**config.mk**
```make
export PLATFORM = ihp-sg13g2
export DESIGN_NAME = alu_sequencer_flat
export DESIGN_NICKNAME = d
export VERILOG_FILES = /design/src/rtl/alu_seq_pkg.sv /design/src/rtl/alu_sequencer_if.sv /design/src/rtl/rr_arb2.sv /design/src/rtl/alu_sequencer.sv /design/src/flat_wrapper.sv
export SDC_FILE = /design/constraint.sdc
export NUM_CORES = 1
export LEC_CHECK = 0
export ABC_AREA = 1
export BUFFER_PORTS_ARGS = -buffer_cell sg13g2_buf_2
export CAP_MARGIN = 20
export CORE_MARGIN = 25
export CORE_UTILIZATION = 52
export CTS_CLUSTER_DIAMETER = 150
export CTS_CLUSTER_SIZE = 5
export DETAILED_ROUTE_END_ITERATION = 10
export HOLD_SLACK_MARGIN = 0.03
export PLACE_DENSITY_LB_ADDON = 0.08
export SLEW_MARGIN = 20
export SYNTH_ARGS = -nofsm -noshare
export SYNTH_HDL_FRONTEND = slang
export SYNTH_SLANG_ARGS = --single-unit
```
**constraint.sdc**
```tcl
create_clock -name clock -period 1.4 [get_ports clock]
set_clock_uncertainty 0.05 [all_clocks]
set_input_delay 0.07 -clock clock [delete_from_list [all_inputs] [get_ports clock]]
set_output_delay 0.07 -clock clock [all_outputs]
set_load 0.1 [all_outputs]
```
**src/rtl/alu_seq_pkg.sv**
```systemverilog
// Shared ALU instruction codes and sequencer state encoding for alu_sequencer.
package alu_seq_pkg;

  typedef enum logic [3:0] {
    INST_NOP = 4'd0,
    INST_LDA = 4'd1,
    INST_LDB = 4'd2,
    INST_ADD = 4'd3,
    INST_SUB = 4'd4
  } inst_e;

  typedef enum logic [2:0] {
    S_IDLE,
    S_LDA,
    S_LDB,
    S_EXEC,
    S_WAIT,
    S_RESP
  } state_e;

endpackage

```
**src/rtl/alu_sequencer_if.sv**
```systemverilog
// Two-port request/response bus between requesters (master) and alu_sequencer (slave).
interface alu_sequencer_if;
  logic [1:0]  req_valid;
  logic [1:0]  req_ready;
  logic [15:0] req_a;
  logic [15:0] req_b;
  logic [1:0]  req_op;
  logic [1:0]  rsp_valid;
  logic [1:0]  rsp_ready;
  logic [7:0]  rsp_data;

  modport master (
    output req_valid, req_a, req_b, req_op, rsp_ready,
    input  req_ready, rsp_valid, rsp_data
  );

  modport slave (
    input  req_valid, req_a, req_b, req_op, rsp_ready,
    output req_ready, rsp_valid, rsp_data
  );
endinterface

```
**src/rtl/rr_arb2.sv**
```systemverilog
// Two-port round-robin arbiter: on contention the port not granted last wins.
module rr_arb2 (
  input  logic [1:0] req,
  input  logic       last,
  output logic [1:0] grant
);
  always_comb begin
    grant = '0;
    case (req)
      2'b01:   grant = 2'b01;
      2'b10:   grant = 2'b10;
      2'b11:   grant = last ? 2'b01 : 2'b10;
      default: grant = '0;
    endcase
  end
endmodule

```
**src/rtl/alu_sequencer.sv**
```systemverilog
// Sequences a load-A / load-B / execute program on an external ALU for two requesters.
// Optional subtract support is enabled by defining ALU_SEQ_SUB_EN.
module alu_sequencer
  import alu_seq_pkg::*;
#(
  parameter int unsigned RET_LAT = 1
) (
  input  logic             clock,
  input  logic             reset_n,
  alu_sequencer_if.slave   bus,
  output logic [7:0]       alu_in,
  output logic [3:0]       alu_inst,
  input  logic [7:0]       alu_ret,
  output logic             busy
);

  state_e     state;
  logic [1:0] grant;
  logic       last;
  logic       port_q;
  logic [7:0] b_q;
  logic [1:0] cnt;
  logic [7:0] a_sel;
  logic [7:0] b_sel;

  rr_arb2 u_arb (
    .req   (bus.req_valid),
    .last  (last),
    .grant (grant)
  );

  assign a_sel = grant[1] ? bus.req_a[15:8] : bus.req_a[7:0];
  assign b_sel = grant[1] ? bus.req_b[15:8] : bus.req_b[7:0];

  // Ready is the live grant so a request is accepted on the very edge it wins.
  assign bus.req_ready = (reset_n && state == S_IDLE) ? grant : '0;
  assign busy          = (state != S_IDLE);

`ifdef ALU_SEQ_SUB_EN
  logic op_q;
  logic op_sel;
  assign op_sel = grant[1] ? bus.req_op[1] : bus.req_op[0];
`else
  logic unused_op;
  assign unused_op = ^bus.req_op;
`endif

  always_ff @(posedge clock or negedge reset_n) begin
    if (!reset_n) begin
      state         <= S_IDLE;
      alu_inst      <= INST_NOP;
      alu_in        <= '0;
      bus.rsp_valid <= '0;
      bus.rsp_data  <= '0;
      last          <= 1'b1;
      port_q        <= 1'b0;
      b_q           <= '0;
      cnt           <= '0;
`ifdef ALU_SEQ_SUB_EN
      op_q          <= 1'b0;
`endif
    end else begin
      case (state)
        S_IDLE: begin
          if (|grant) begin
            port_q   <= grant[1];
            last     <= grant[1];
            b_q      <= b_sel;
`ifdef ALU_SEQ_SUB_EN
            op_q     <= op_sel;
`endif
            alu_inst <= INST_LDA;
            alu_in   <= a_sel;
            state    <= S_LDA;
          end
        end
        S_LDA: begin
          alu_inst <= INST_LDB;
          alu_in   <= b_q;
          state    <= S_LDB;
        end
        S_LDB: begin
`ifdef ALU_SEQ_SUB_EN
          alu_inst <= op_q ? INST_SUB : INST_ADD;
`else
          alu_inst <= INST_ADD;
`endif
          alu_in   <= '0;
          state    <= S_EXEC;
        end
        S_EXEC: begin
          alu_inst <= INST_NOP;
          cnt      <= '0;
          state    <= S_WAIT;
        end
        S_WAIT: begin
          if (cnt == 2'(RET_LAT - 1)) begin
            bus.rsp_data  <= alu_ret;
            bus.rsp_valid <= port_q ? 2'b10 : 2'b01;
            state         <= S_RESP;
          end else begin
            cnt <= cnt + 2'd1;
          end
        end
        S_RESP: begin
          if (|(bus.rsp_valid & bus.rsp_ready)) begin
            bus.rsp_valid <= '0;
            state         <= S_IDLE;
          end
        end
        default: state <= S_IDLE;
      endcase
    end
  end

endmodule

```
**src/flat_wrapper.sv**
```systemverilog
// flat-port wrapper written by rule: the top's interface ports become plain ports
module alu_sequencer_flat import alu_seq_pkg::*;
#(
  parameter int unsigned RET_LAT = 1
)
  (clock, reset_n, alu_in, alu_inst, alu_ret, busy, bus_req_valid, bus_req_a, bus_req_b, bus_req_op, bus_rsp_ready, bus_req_ready, bus_rsp_valid, bus_rsp_data);
  alu_sequencer_if bus_i ();
  input  logic clock;
  input  logic reset_n;
  output logic [7:0] alu_in;
  output logic [3:0] alu_inst;
  input  logic [7:0] alu_ret;
  output logic busy;
  input wire logic [$bits(bus_i.req_valid)-1:0] bus_req_valid;
  input wire logic [$bits(bus_i.req_a)-1:0] bus_req_a;
  input wire logic [$bits(bus_i.req_b)-1:0] bus_req_b;
  input wire logic [$bits(bus_i.req_op)-1:0] bus_req_op;
  input wire logic [$bits(bus_i.rsp_ready)-1:0] bus_rsp_ready;
  output wire logic [$bits(bus_i.req_ready)-1:0] bus_req_ready;
  output wire logic [$bits(bus_i.rsp_valid)-1:0] bus_rsp_valid;
  output wire logic [$bits(bus_i.rsp_data)-1:0] bus_rsp_data;
  assign bus_i.req_valid = bus_req_valid;
  assign bus_i.req_a = bus_req_a;
  assign bus_i.req_b = bus_req_b;
  assign bus_i.req_op = bus_req_op;
  assign bus_i.rsp_ready = bus_rsp_ready;
  assign bus_req_ready = bus_i.req_ready;
  assign bus_rsp_valid = bus_i.rsp_valid;
  assign bus_rsp_data = bus_i.rsp_data;
  alu_sequencer #(.RET_LAT(RET_LAT)) u_core (.clock(clock), .reset_n(reset_n), .bus(bus_i), .alu_in(alu_in), .alu_inst(alu_inst), .alu_ret(alu_ret), .busy(busy));
endmodule
```
# Yosys cells after proc, flatten, opt, wreduce, memory -nomap -nowiden
# Cells that the tools add are included.
[op_classes]
n_eq_ne = 12
n_bitwise = 1
reduce_logical = 17
addsub = 1
mux = 19
[op_table]
columns = ["operator", "n"]
rows = [
  ["$mux 8", 3],
  ["$pmux 8 s3", 1],
  ["$pmux 3 s6", 1],
  ["$pmux 4 s4", 1],
  ["$mux 2", 6],
  ["$reduce_and 2->1", 5],
  ["$mux 3", 3],
  ["$pmux 2 s2", 2],
  ["$eq 3x2->1 const B", 2],
  ["$eq 3x3->1 const B", 2],
  ["$pmux 2 s3", 1],
  ["$reduce_and 3->1", 2],
  ["$reduce_bool 3->1", 2],
  ["$eq 2x2->1 const B", 2],
  ["$mux 4", 1],
  ["$ne 2x1->1 const B", 2],
  ["$ne 2x2->1 const B", 2],
  ["$reduce_bool 2->1", 2],
  ["$reduce_bool 4->1", 1],
  ["$reduce_or 2->1", 2],
  ["$eq 3x1->1 const B", 1],
  ["$logic_not 3->1", 1],
  ["$add 2x1->2 const B", 1],
  ["$and 2x2->2", 1],
  ["other kinds (3)", 3],
]
[word_totals]
reg_bits = 37
output_inout_bits = 25
input_bits = 48
word_cells = 59

# Logic depth before layout (Yosys ltp)
# Gate-level depths: netlist of the first run.
[logic_depth]
ltp_word = 5
mapped_depth = 8
depth_no_buf = 8

# Cells and area by module
# Synthesis of the first run repeated with hierarchy kept, for this count alone.
[hier_totals]
hier_cells = 223
hier_area_um2 = 3349.1
[by_module_without_submodules]
columns = ["mod", "area_per_inst_um2", "instances", "seq_area_each_um2", "cells_each"]
rows = [
  ["alu_sequencer", 3303.7, 1, 1714.6, 218],
  ["rr_arb2", 45.4, 1, 0.0, 5],
]

# Worst setup path after synthesis of the first run
# No wires, ideal clock.
[synth_timing]
path_type = "reg-to-output"
start = "register u_core.state[2]"
end = "output port bus_req_ready[0]"
arrival_ps = 1219
required_ps = 1280
stages_incl_launch_ff = 7
n_path_buf = 1
setup_slack_ps = 61
cell_sequence = "dfrbpq_1 inv_1 nand2_1 nor2_2 buf_2 nand2_1 nor2_1"
[synth_between]
elab_chain_cells = 3
[synth_lines]
columns = ["item", "line_no", "rtl"]
rows = [
  ["from (decl)", "alu_sequencer.sv:17", "state_e state;"],
  ["from (signal assigned)", "alu_sequencer.sv:50", "state <= S_IDLE;"],
  ["from (signal assigned)", "alu_sequencer.sv:74", "state <= S_LDA;"],
  ["from (signal assigned)", "alu_sequencer.sv:80", "state <= S_LDB;"],
  ["$logic_not 3->1", "alu_sequencer.sv:36", "assign bus.req_ready = (reset_n && state == S_IDLE) ? grant : '0;"],
  ["$logic_and 1x1->1", "alu_sequencer.sv:36", ""],
  ["$mux 2", "alu_sequencer.sv:36", ""],
  ["to (decl)", "flat_wrapper.sv:19", "output wire logic [$bits(bus_i.req_ready)-1:0] bus_req_ready;"],
]
# No other way between the ends.

# Worst setup path in the final report of the first run
# Ends and elaborated chain as after synthesis.

==> run metrics, run 1 <==
CTS sink cnt=35; final hold viol count=0; Crit Path Max Fanout=7; leakage=~0.12 µW; Synth Instances=approximately 220; Core Region=~6000 µm²; YS warnings=1; RSZ-0062 raised after global routing=no; Hold Path Sink=u_core.alu_in[4]; CTS tree=done; Final Slew Violations=0; antenna cells=0; pin count of the biggest net entering global routing=9; syn avg cell area=between 15 and 20 µm²; R2R cell count=7; Slew HR=91.0%; IO buf count=68; Post-DP Area=between 4000 and 5000 µm²; Synth cell types=20; critical path startpoint category=flop; root buffer cell=buf_4; setup bufs post-CTS=0; final net count=roughly 380; setup slack, reg-to-reg=between 100 and 150 ps; cell area after layout=4590 µm²; DRT Pass-1 Iters=4; Area growth, synth to finish=36.5%; GRT overflow=0; vias post-DR=1771; Worst-Margin Slew=227 ps; Setup TNS=0 ps; wire length per cell=around 23 µm; max-fanout violation count=0; post-synth top area share=51.0%; maximum vdd drop=between 5 and 6 mV; Worst EP arrival=1160 ps; number of tapcells=0; Worst Setup End Kind=output port; total wire length=~7900 µm; routability cong.=0.532; Final period util=91.4%; FF+latch count, synth=35; Period minus WS final=~1300 ps; # IOs=73; ranking of synthesized cells by area=dfrbpq_1 51%, nand3_1 12%, a21oi_1 5.1%; ANT nets after route=0; Hold Crit Start=bus_req_a[4]; Hold Path Class=in -> reg; Crit path buffers/inverters=2; MaxCap Viol Count=0; Power Density=~1100 nW/µm²; Longest Clk Path Bufs=2; crit-path leading delay family=simple AND/OR/NAND/NOR gates; first-pass GRT wire length=12400 µm; cell taking the most area after synthesis=dfrbpq_1; slowest stage delay, CP=around 230 ps; sequential area share after synthesis=51.0%; critical path cell sequence=inv_1 -> nand2_2 -> nor2_2 -> nand2_1 -> nor2_1 -> buf_4; Std-Cell Rows=20; worst skew pair latency=about 220 ps; H-tree depth=3; CP max stage cell=dfrbpq_1; Reg2Reg Launch Point=u_core.state[2]; Hold Worst Slack=52.9 ps; Via density=around 5.3; HPWL Detailed=6020 µm; die area=~17000 µm²; worst reg2reg path endpoint=u_core.b_q[0]; setup violators final=0; CTS Buf Count=9; vias in the first global route=around 1900; Initial Util=55.8%; hold depth=4; CTS clock-pin slew for the worst setup and hold paths=~40 ps; Chip Width=130 µm; initial antenna violation count=0; required time of the worst setup path=~1300 ps; outcome=finished, final reports clean; WS Path Type=reg -> out; fraction of layout cells with a size suffix above 1=around a quarter; # DRC=0; chip height=approximately 130 µm; fmax=781 MHz; First DRT Iteration DRCs=approximately 120; synthesized area=about 3400 µm²; Total GRT Usage=6.43%
## per-stage QoR
step | total power (µW) | cells | setup WS (ps) | utilization, %
floorplan | 4020 | 219 | 61.1 | -
global placement | 4500 | 298 | 232 | 66.9
detailed placement | 4530 | 298 | 194 | 66.9
CTS | 5050 | 336 | 34.9 | 76.0
global route | 5320 | 336 | 0.269 | 76.2
finish | 5040 | 336 | 120 | 76.2
## per-layer routing
metal	vias up	track usage (%)	wire length [µm]
Metal5	-	0	0
Metal4	0	0	107
Metal3	18	10.5	3630
Metal2	774	15.8	4120
Metal1	979	-	-
## power breakdown
group / internal, µW / switching (µW) / total [µW]
sequential: 2010 / 166 / 2180
clock: 246 / 236 / 482
combinational: 651 / 1730 / 2380
total: 2910 / 2130 / 5040
## placed cells by master (no fill, tap or decap)
cell type       n
nand3_1        44
nor2_1         19
o21ai_1        14
inv_2           1
nand2b_1        8
buf_2          67
buf_4          10
nor2b_2         1
mux2_1          8
inv_1          25
dfrbpq_1       35
a21oi_1        19
nand2_1        22
and2_1          1
buf_16          1
nor2_2          4
tielo           2
buf_1          21
nor2b_1         7
dlygate4sd3_1  24
nand2_2         3
## state kept, by name, indices dropped and copies added, names as in the netlist
signal                flops
u_core.cnt                2
u_core.state              3
u_core.bus.rsp_data       8
u_core.bus.rsp_valid      2
u_core.b_q                8
u_core.alu_inst           2
u_core.last               1
u_core.alu_in             8
u_core.port_q             1
## Yosys cell counts
cell / count
mux2_1: 8
a21oi_1: 19
nand2_2: 2
buf_4: 3
buf_2: 3
nand3_1: 44
o21ai_1: 14
buf_8: 3
and2_1: 1
inv_2: 1
nor2_1: 20
nor2_2: 3
nor2b_2: 1
buf_1: 2
nand2b_1: 8
inv_1: 20
nand2_1: 23
tielo: 1
dfrbpq_1: 35
nor2b_1: 7
## worst register-to-register path, stage delays in order, from the launching register on
cell      delay [ps]
dfrbpq_1         230
inv_1            120
nand2_2          110
nor2_2           120
buf_2            130
buf_1            180
nand3_1          140
nand3_1           70
## worst max-delay path by stage
stage,start,end,cells after the start
2_1_floorplan,u_core.state[2],bus_req_ready[0],6
3_3_place_gp,u_core.state[2],u_core.b_q[4],7
3_5_place_dp,u_core.state[2],u_core.b_q[6],7
4_1_cts,u_core.state[2],bus_req_ready[0],6
5_1_grt,u_core.state[2],bus_req_ready[0],6
6_report,u_core.state[2],bus_req_ready[0],6
## kinds of logic (layout without fill, tap and decap cells)
family	after synthesis	in the layout	share of synthesized area [%]
simple gates	109	109	27.5
flops	35	35	51.0
compound gates	33	33	8.90
buf+inv	32	149	8.09
mux	8	8	4.32
other cells	1	2	0.216
## final cells by class
class / count / area [µm²]
Clock buffer: 9 / 131
Clock inverter: 5 / 27.2
Fill cell: 273 / 1430
Inverter: 21 / 116
Multi-Input combinational cell: 150 / 1380
Sequential cell: 35 / 1710
Tie cell: 2 / 14.5
Timing Repair Buffer: 114 / 1210
## timing repair
action                                  4_1_cts  5_1_grt
endpoints found under the setup margin        0        5
gates resized for setup                       0        3
endpoints found under the hold margin        16        0
hold buffers                                 24        0
(Power assumes the default switching activity.)
==> run 2, diff against run 1 <==
--- a/config.mk
+++ b/config.mk
@@ -13,6 +13,7 @@
 export CTS_CLUSTER_DIAMETER = 150
 export CTS_CLUSTER_SIZE = 5
 export DETAILED_ROUTE_END_ITERATION = 10
+export GPL_TIMING_DRIVEN = 0
 export HOLD_SLACK_MARGIN = 0.03
 export PLACE_DENSITY_LB_ADDON = 0.08
 export SLEW_MARGIN = 20
==> run 2 against run 1 <==
Compared with the run above: global-route usage grew 0.65 points; maximum frequency shrank 1.9%; sequential share of layout area decreased by 1.3 points; utilization is 3.0 points higher; critical endpoint is now bus_req_ready[1]; largest cell class unchanged; largest power group unchanged.
==> run metrics, run 2 (synthesized netlist as in run 1, its figures left out) <==
setup violators final=0 (unchanged); Worst-Margin Slew=244 ps (+16.8 ps); leakage=0.120 µW (-3.8%); Std-Cell Rows=20 (unchanged); top routing layer used=Metal4; H-tree depth=3 (unchanged); # IOs=73 (unchanged); Largest regs=u_core.alu_in (8), u_core.b_q (8), u_core.bus.rsp_data (8); number of tapcells=0 (unchanged); CTS tree=done; Hold Crit Start=bus_req_a[5]; First DRT Iteration DRCs=147 (+27%); Reg2Reg Launch Point=u_core.state[1]; initial antenna violation count=0 (unchanged); setup slack, reg-to-reg=150 ps (+20 ps); R2R cell count=6 (-1); first-pass GRT wire length=13500 µm (+9.0%); die area=17000 µm² (unchanged); Hold Path Sink=u_core.alu_in[5]; CTS clock-pin slew for the worst setup and hold paths=50 ps (about the same); Core Region=6020 µm² (unchanged); chip height=130 µm (unchanged); commonest non-fill, non-tap cell in the layout=buf_2; Longest Clk Path Bufs=2 (unchanged); root buffer cell=buf_4; slowest stage delay, CP=220 ps (about the same); Net Sw Frac=42.3% (+0.071 points); RSZ-0062 raised after global routing=no; Worst EP arrival=1180 ps (+20 ps); Final period util=93.2% (+1.8 points); Total GRT Usage=7.08% (+0.65 points); DRT Pass-1 Iters=4 (unchanged); worst reg2reg path endpoint=u_core.alu_in[7]; ANT nets after route=0 (unchanged); # DRC=0 (unchanged); wire length per cell=25.3 µm (+8.2%); GRT overflow=0 (unchanged); critical path startpoint category=flop; IO buf count=67 (-1.5%); CTS Buf Count=9 (unchanged); commonest cells after routing, fill and taps aside=69 x buf_2, 44 x nand3_1, 33 x dfrbpq_1, 24 x inv_1, 24 x dlygate4sd3_1; Period minus WS final=1300 ps (+24.6 ps); number of fill cells in the layout=252 (-7.7%); Chip Width=130 µm (unchanged); MaxCap Viol Count=0 (unchanged); WS Path Type=reg -> out; pin count of the biggest net entering global routing=9 (unchanged); Pwr Total=5210 µW (+3.4%); Power Density=1090 nW/µm² (-0.41%); Metal3 WL=3960 µm (+9.1%); final net count=390 (+2.4%); Hold Path Class=in -> reg; vias post-DR=1946 (+9.9%); outcome=finished, final reports clean; vias in the first global route=1956 (+2.5%); Final Slew Violations=0 (unchanged); Metal4 WL=165 µm (+54%); Post-DP Area=4110 µm² (+2.0%); internal cell power=3010 µW (+3.3%); total wire length=8730 µm (+11%); Area growth, synth to finish=41.8%; final hold viol count=0 (unchanged); Worst Setup End Kind=output port; Gate power share=48.5% (+1.3 points); hold depth=4 (unchanged); antenna cells=0 (unchanged); Via density=5.64 (+7.0%); worst skew pair latency=230 ps (about the same); CTS sink cnt=35 (unchanged); cell mode on critical path=nor2_2; clock power share=9.4% (-0.2 points); maximum vdd drop=11.0 mV (+93%); routability cong.=0.530 (-0.36%); cell area after layout=4770 µm² (+3.9%); max-fanout violation count=0 (unchanged); Crit Path Max Fanout=8 (+1); fmax=767 MHz (-1.9%); Seq pwr share=42.1% (-1.2 points); CP max stage cell=dfrbpq_2; Initial Util=55.8% (unchanged); critical path cell sequence=nor2_2 -> nand2_2 -> nor2_2 -> buf_2 -> buf_4 -> nand2_1 -> nor2_2 -> buf_8; NetSw=2210 µW (+3.6%); fraction of layout cells with a size suffix above 1=30.1% (+4.3 points); Metal2 Wirelength=4600 µm (+12%); Slew HR=90.3% (-0.67 points); required time of the worst setup path=1280 ps (about the same); HPWL Detailed=6430 µm (+6.8%)
## run 2: repair_timing
action / in CTS / in global routing
pin swaps: 0 / 1
endpoints found under the setup margin: 2 / 2
gates resized for setup: 10 / 11
hold buffers: 24 / 0
hold endpoints to repair: 16 / 0
setup buffers: 2 / 1
## run 2: power groups by stage
stage | registers, µW | logic, µW | clock network, µW
2_1_floorplan | 3120 | 899 | 0
6_report | 2190 | 2530 | 490
4_1_cts | 2180 | 2490 | 495
3_3_place_gp | 2180 | 2340 | 0
3_5_place_dp | 2190 | 2420 | 0
5_1_grt | 2220 | 2690 | 546
## run 2: per-layer routing
metal | global-route usage, % | vias to the layer above
Metal1 | - | 1004
Metal5 | 0 | -
Metal4 | 0 | 0
Metal2 | 17.8 | 901
Metal3 | 11.2 | 41
## run 2: worst max-delay path: cells and delay by family, from the launching register on
| family | cells | cell delay (ps) |
|---|---|---|
| flip-flops | 1 | 220 |
| AND/OR/NAND/NOR | 5 | 420 |
| buffers and inverters | 3 | 340 |
## run 2: worst max path at each step
| stage | startpoint | end | slack [ps] | cells past startpoint |
|---|---|---|---|---|
| floorplan | u_core.state[2] | bus_req_ready[0] | 60 | 6 |
| global placement | u_core.last | bus_req_ready[1] | 250 | 7 |
| detailed placement | bus_req_valid[1] | bus_req_ready[0] | -120 | 11 |
| CTS | u_core.state[2] | bus_req_ready[1] | 1 | 8 |
| global route | u_core.state[1] | bus_req_ready[0] | 2 | 8 |
| finish | u_core.state[1] | bus_req_ready[1] | 100 | 8 |
## run 2: per-stage QoR
step	hold slack [ps]	TNS (ps)	cells	utilization [%]	setup slack, ps
finish	49.6	0	345	79.2	95.6
global route	43.0	0	345	79.2	1.56
CTS	44.9	0	344	78.3	0.951
detailed placement	212	-203	304	68.2	-119
global placement	208	0	286	66.0	247
floorplan	117	0	219	-	61.1
## run 2: final cells by class
class,count,area (µm²),share of cell area (%)
timing repair buffer,112,1220,25.6
clock buffer,9,131,2.74
inverter,21,118,2.47
clock inverter,5,27.2,0.571
multi-input combinational,150,1380,29.0
sequential,35,1720,36.0
tie,2,14.5,0.304
buffer,11,156,3.27
==> run 3, diff against run 2 <==
--- a/config.mk
+++ b/config.mk
@@ -16,7 +16,9 @@
 export GPL_TIMING_DRIVEN = 0
 export HOLD_SLACK_MARGIN = 0.03
 export PLACE_DENSITY_LB_ADDON = 0.08
+export SETUP_SLACK_MARGIN = 0.5
 export SLEW_MARGIN = 20
 export SYNTH_ARGS = -nofsm -noshare
 export SYNTH_HDL_FRONTEND = slang
+export SYNTH_HIERARCHICAL = 1
 export SYNTH_SLANG_ARGS = --single-unit
==> run 3 against run 2 <==
Compared with the run above: the flow now finishes with violations (setup timing); power rose by 13%; via count rose by 11%; routed wire length rose by 17%; critical path depth rose by 8; non-clock buffer count rose by 30; count of clock-buffer cells in the layout rose by 2; worst hold slack got worse by 3.3 ps; first-iteration DRC count rose by 4.1%; cell count rose by 12%.
==> run metrics, run 3 <==
outcome=finished, violations left; failing checks=setup timing; NetSw=2460 µW (+12%); CTS clock-pin slew for the worst setup and hold paths=50 ps (about the same); Worst Setup End Kind=flop; initial antenna violation count=0 (unchanged); Longest Clk Path Bufs=2 (unchanged); Synth cell types=22 (+10%); Period minus WS final=1440 ps (+136 ps); top-count cell post-synth=nand2_1; cell area after layout=5450 µm² (+14%); Net Sw Frac=41.8% (-0.50 points); maximum vdd drop=13.4 mV (+22%); dpl cells=309 (+1.6%); Hold Path Class=in -> reg; Seq pwr share=37.2% (-4.9 points); Primary FF master, synth=dfrbpq_1; Worst-Margin Slew=247 ps (+2.96 ps); top cells by count, synth=85 x nand2_1, 35 x dfrbpq_1, 19 x nand3_1; Initial Util=55.6% (-0.21 points); chip height=130 µm (-0.12%); wire length per cell=26.5 µm (+4.6%); Power Density=1080 nW/µm² (-1.2%); Area growth, synth to finish=62.7%; sequential area share after synthesis=51.2% (+0.20 points); Largest regs=u_core/alu_in (8), u_core/b_q (8), u_core/bus.rsp_data (8); commonest non-fill, non-tap cell in the layout=nand2_1; Core Util, Final=90.5% (+11 points); Setup WS post-layout=-40.4 ps (-136 ps); CTS Buf Count=9 (unchanged); # DRC=0 (unchanged); YS warnings=5 (+4); critical path startpoint category=flop; first-pass GRT wire length=14900 µm (+9.9%); HPWL Detailed=6220 µm (-3.3%); pin count of the biggest net entering global routing=9 (unchanged); required time of the worst setup path=1470 ps (+190 ps); vias in the first global route=2144 (+9.6%); max-fanout violation count=0 (unchanged); Final period util=103% (+9.7 points); Chip Width=130 µm (-0.12%); root buffer cell=buf_4; Total GRT Usage=7.85% (+0.77 points); routability cong.=0.546 (+3.0%); internal cell power=3430 µW (+14%); DRT Pass-1 Iters=4 (unchanged); Metal2 Wirelength=5340 µm (+16%); vias post-DR=2151 (+11%); post-synth top area share=51.2% (+0.20 points); worst skew pair latency=230 ps (about the same); leakage=0.101 µW (-16%); RSZ-0062 raised after global routing=yes; ANT nets after route=0 (unchanged); Post-DP Area=4120 µm² (+0.40%); syn avg cell area=15.0 µm² (-2.6%); fmax=694 MHz (-9.4%); Via density=5.57 (-1.2%); total wire length=10200 µm (+17%); Crit Path Max Fanout=2 (-6); clock power share=9.0% (-0.4 points); Std-Cell Rows=20 (unchanged); setup slack, reg-to-reg=-40 ps (-190 ps); Worst EP arrival=1510 ps (+330 ps); Synth Instances=223 (+2.3%); die area=17000 µm² (-0.24%); Final Slew Violations=0 (unchanged); final net count=429 (+10%); synthesized area=3350 µm² (-0.38%); cell taking the most area after synthesis=dfrbpq_1; commonest cells after routing, fill and taps aside=80 x nand2_1, 75 x buf_2, 37 x buf_1, 33 x dfrbpq_1, 23 x dlygate4sd3_1; Pwr Total=5890 µW (+13%); CTS sink cnt=35 (unchanged); Setup TNS=-69.3 ps (-69.3 ps); Metal4 WL=611 µm (+270%); FF+latch count, synth=35 (unchanged); Non-Filler Instances=386 (+12%); IO buf count=68 (+1.5%); antenna cells=0 (unchanged); fraction of layout cells with a size suffix above 1=36.8% (+6.6 points); H-tree depth=3 (unchanged); First DRT Iteration DRCs=153 (+4.1%); CTS tree=done; ranking of synthesized cells by area=dfrbpq_1 51%, nand2_1 18%, nand3_1 5.1%; WS Path Type=reg -> reg; GRT overflow=0 (unchanged); # IOs=73 (unchanged); Slew HR=90.2% (-0.12 points); MaxCap Viol Count=0 (unchanged); number of fill cells in the layout=169 (-33%); Metal3 WL=4270 µm (+7.8%); final hold viol count=0 (unchanged); Core Region=6020 µm² (unchanged); Gate power share=53.8% (+5.3 points); number of tapcells=0 (unchanged); setup violators final=2 (+2)
## run 3: per-layer routing
metal | share of wire (%) | GRT usage (%)
Metal2 | 52 | 20.4
Metal3 | 42 | 11.9
Metal4 | 6.0 | 0.132
Metal5 | 0 | 0
## run 3: power groups by stage
stage	combinational [µW]	sequential [µW]	clock [µW]
CTS	2940	2170	524
detailed placement	2390	2190	0
global placement	2310	2170	0
finish	3170	2190	530
global route	3340	2220	575
floorplan	965	3050	0
## run 3: stage by stage
| step | hold WS, ps | setup WS (ps) |
|---|---|---|
| after CTS | 32.1 | 7.62 |
| after global routing | 36.3 | -93.2 |
| after floorplan | 117 | 57.9 |
| final | 46.3 | -40.4 |
| after detailed placement | 198 | -389 |
| after global placement | 195 | 107 |
## run 3: worst max-delay path, cell delays in order (launching register included)
cell and delay (ps):
dfrbpq_1 190, inv_2 40, a21oi_2 80, buf_8 100, buf_16 70, inv_8 20, buf_16 70, buf_16 70
buf_16 70, nor2_2 70, buf_1 90, buf_2 70, buf_2 70, buf_2 70, buf_2 80, a22oi_1 80
nand2_1 50
## run 3: cell type report
type	instances	area, µm²	area share [%]
clock buffers	11	145	2.66
repair buffers	146	1790	32.9
flip-flops and latches	35	1720	31.5
clock inverters	5	27.2	0.499
inverters	19	152	2.80
plain buffers	7	140	2.56
tie cells	2	14.5	0.266
multi-input cells	161	1460	26.8
## run 3: path summary, 6_finish.rpt
| kind | start | endpoint | cells after the start |
|---|---|---|---|
| min in group asynchronous | reset_n | u_core/state[0] | 2 |
| min reg2reg | u_core/alu_in[3] | u_core/alu_in[3] | 2 |
| max reg2reg | u_core/last | u_core/b_q[0] | 16 |
| min | bus_req_b[10] | u_core/b_q[2] | 3 |
| max | u_core/last | u_core/b_q[0] | 16 |
| max in group asynchronous | reset_n | u_core/cnt[0] | 3 |
## run 3: what timing repair did
item,4_1_cts,5_1_grt
resized for setup,55,16
pin swaps,3,8
hold buffers,23,0
setup endpoints to repair,38,38
endpoints found under the hold margin,16,0
setup buffers,31,7
## run 3: cell families (layout without fill, tap and decap cells)
logic type	count (synthesis)	in the layout	synth area share [%]
AOI/OAI and AO/OA	17	17	5.03
buffers and inverters	26	188	6.07
DFF	35	35	51.2
muxes	9	9	4.88
other	1	2	0.217
and+or+nand+nor	135	135	32.6
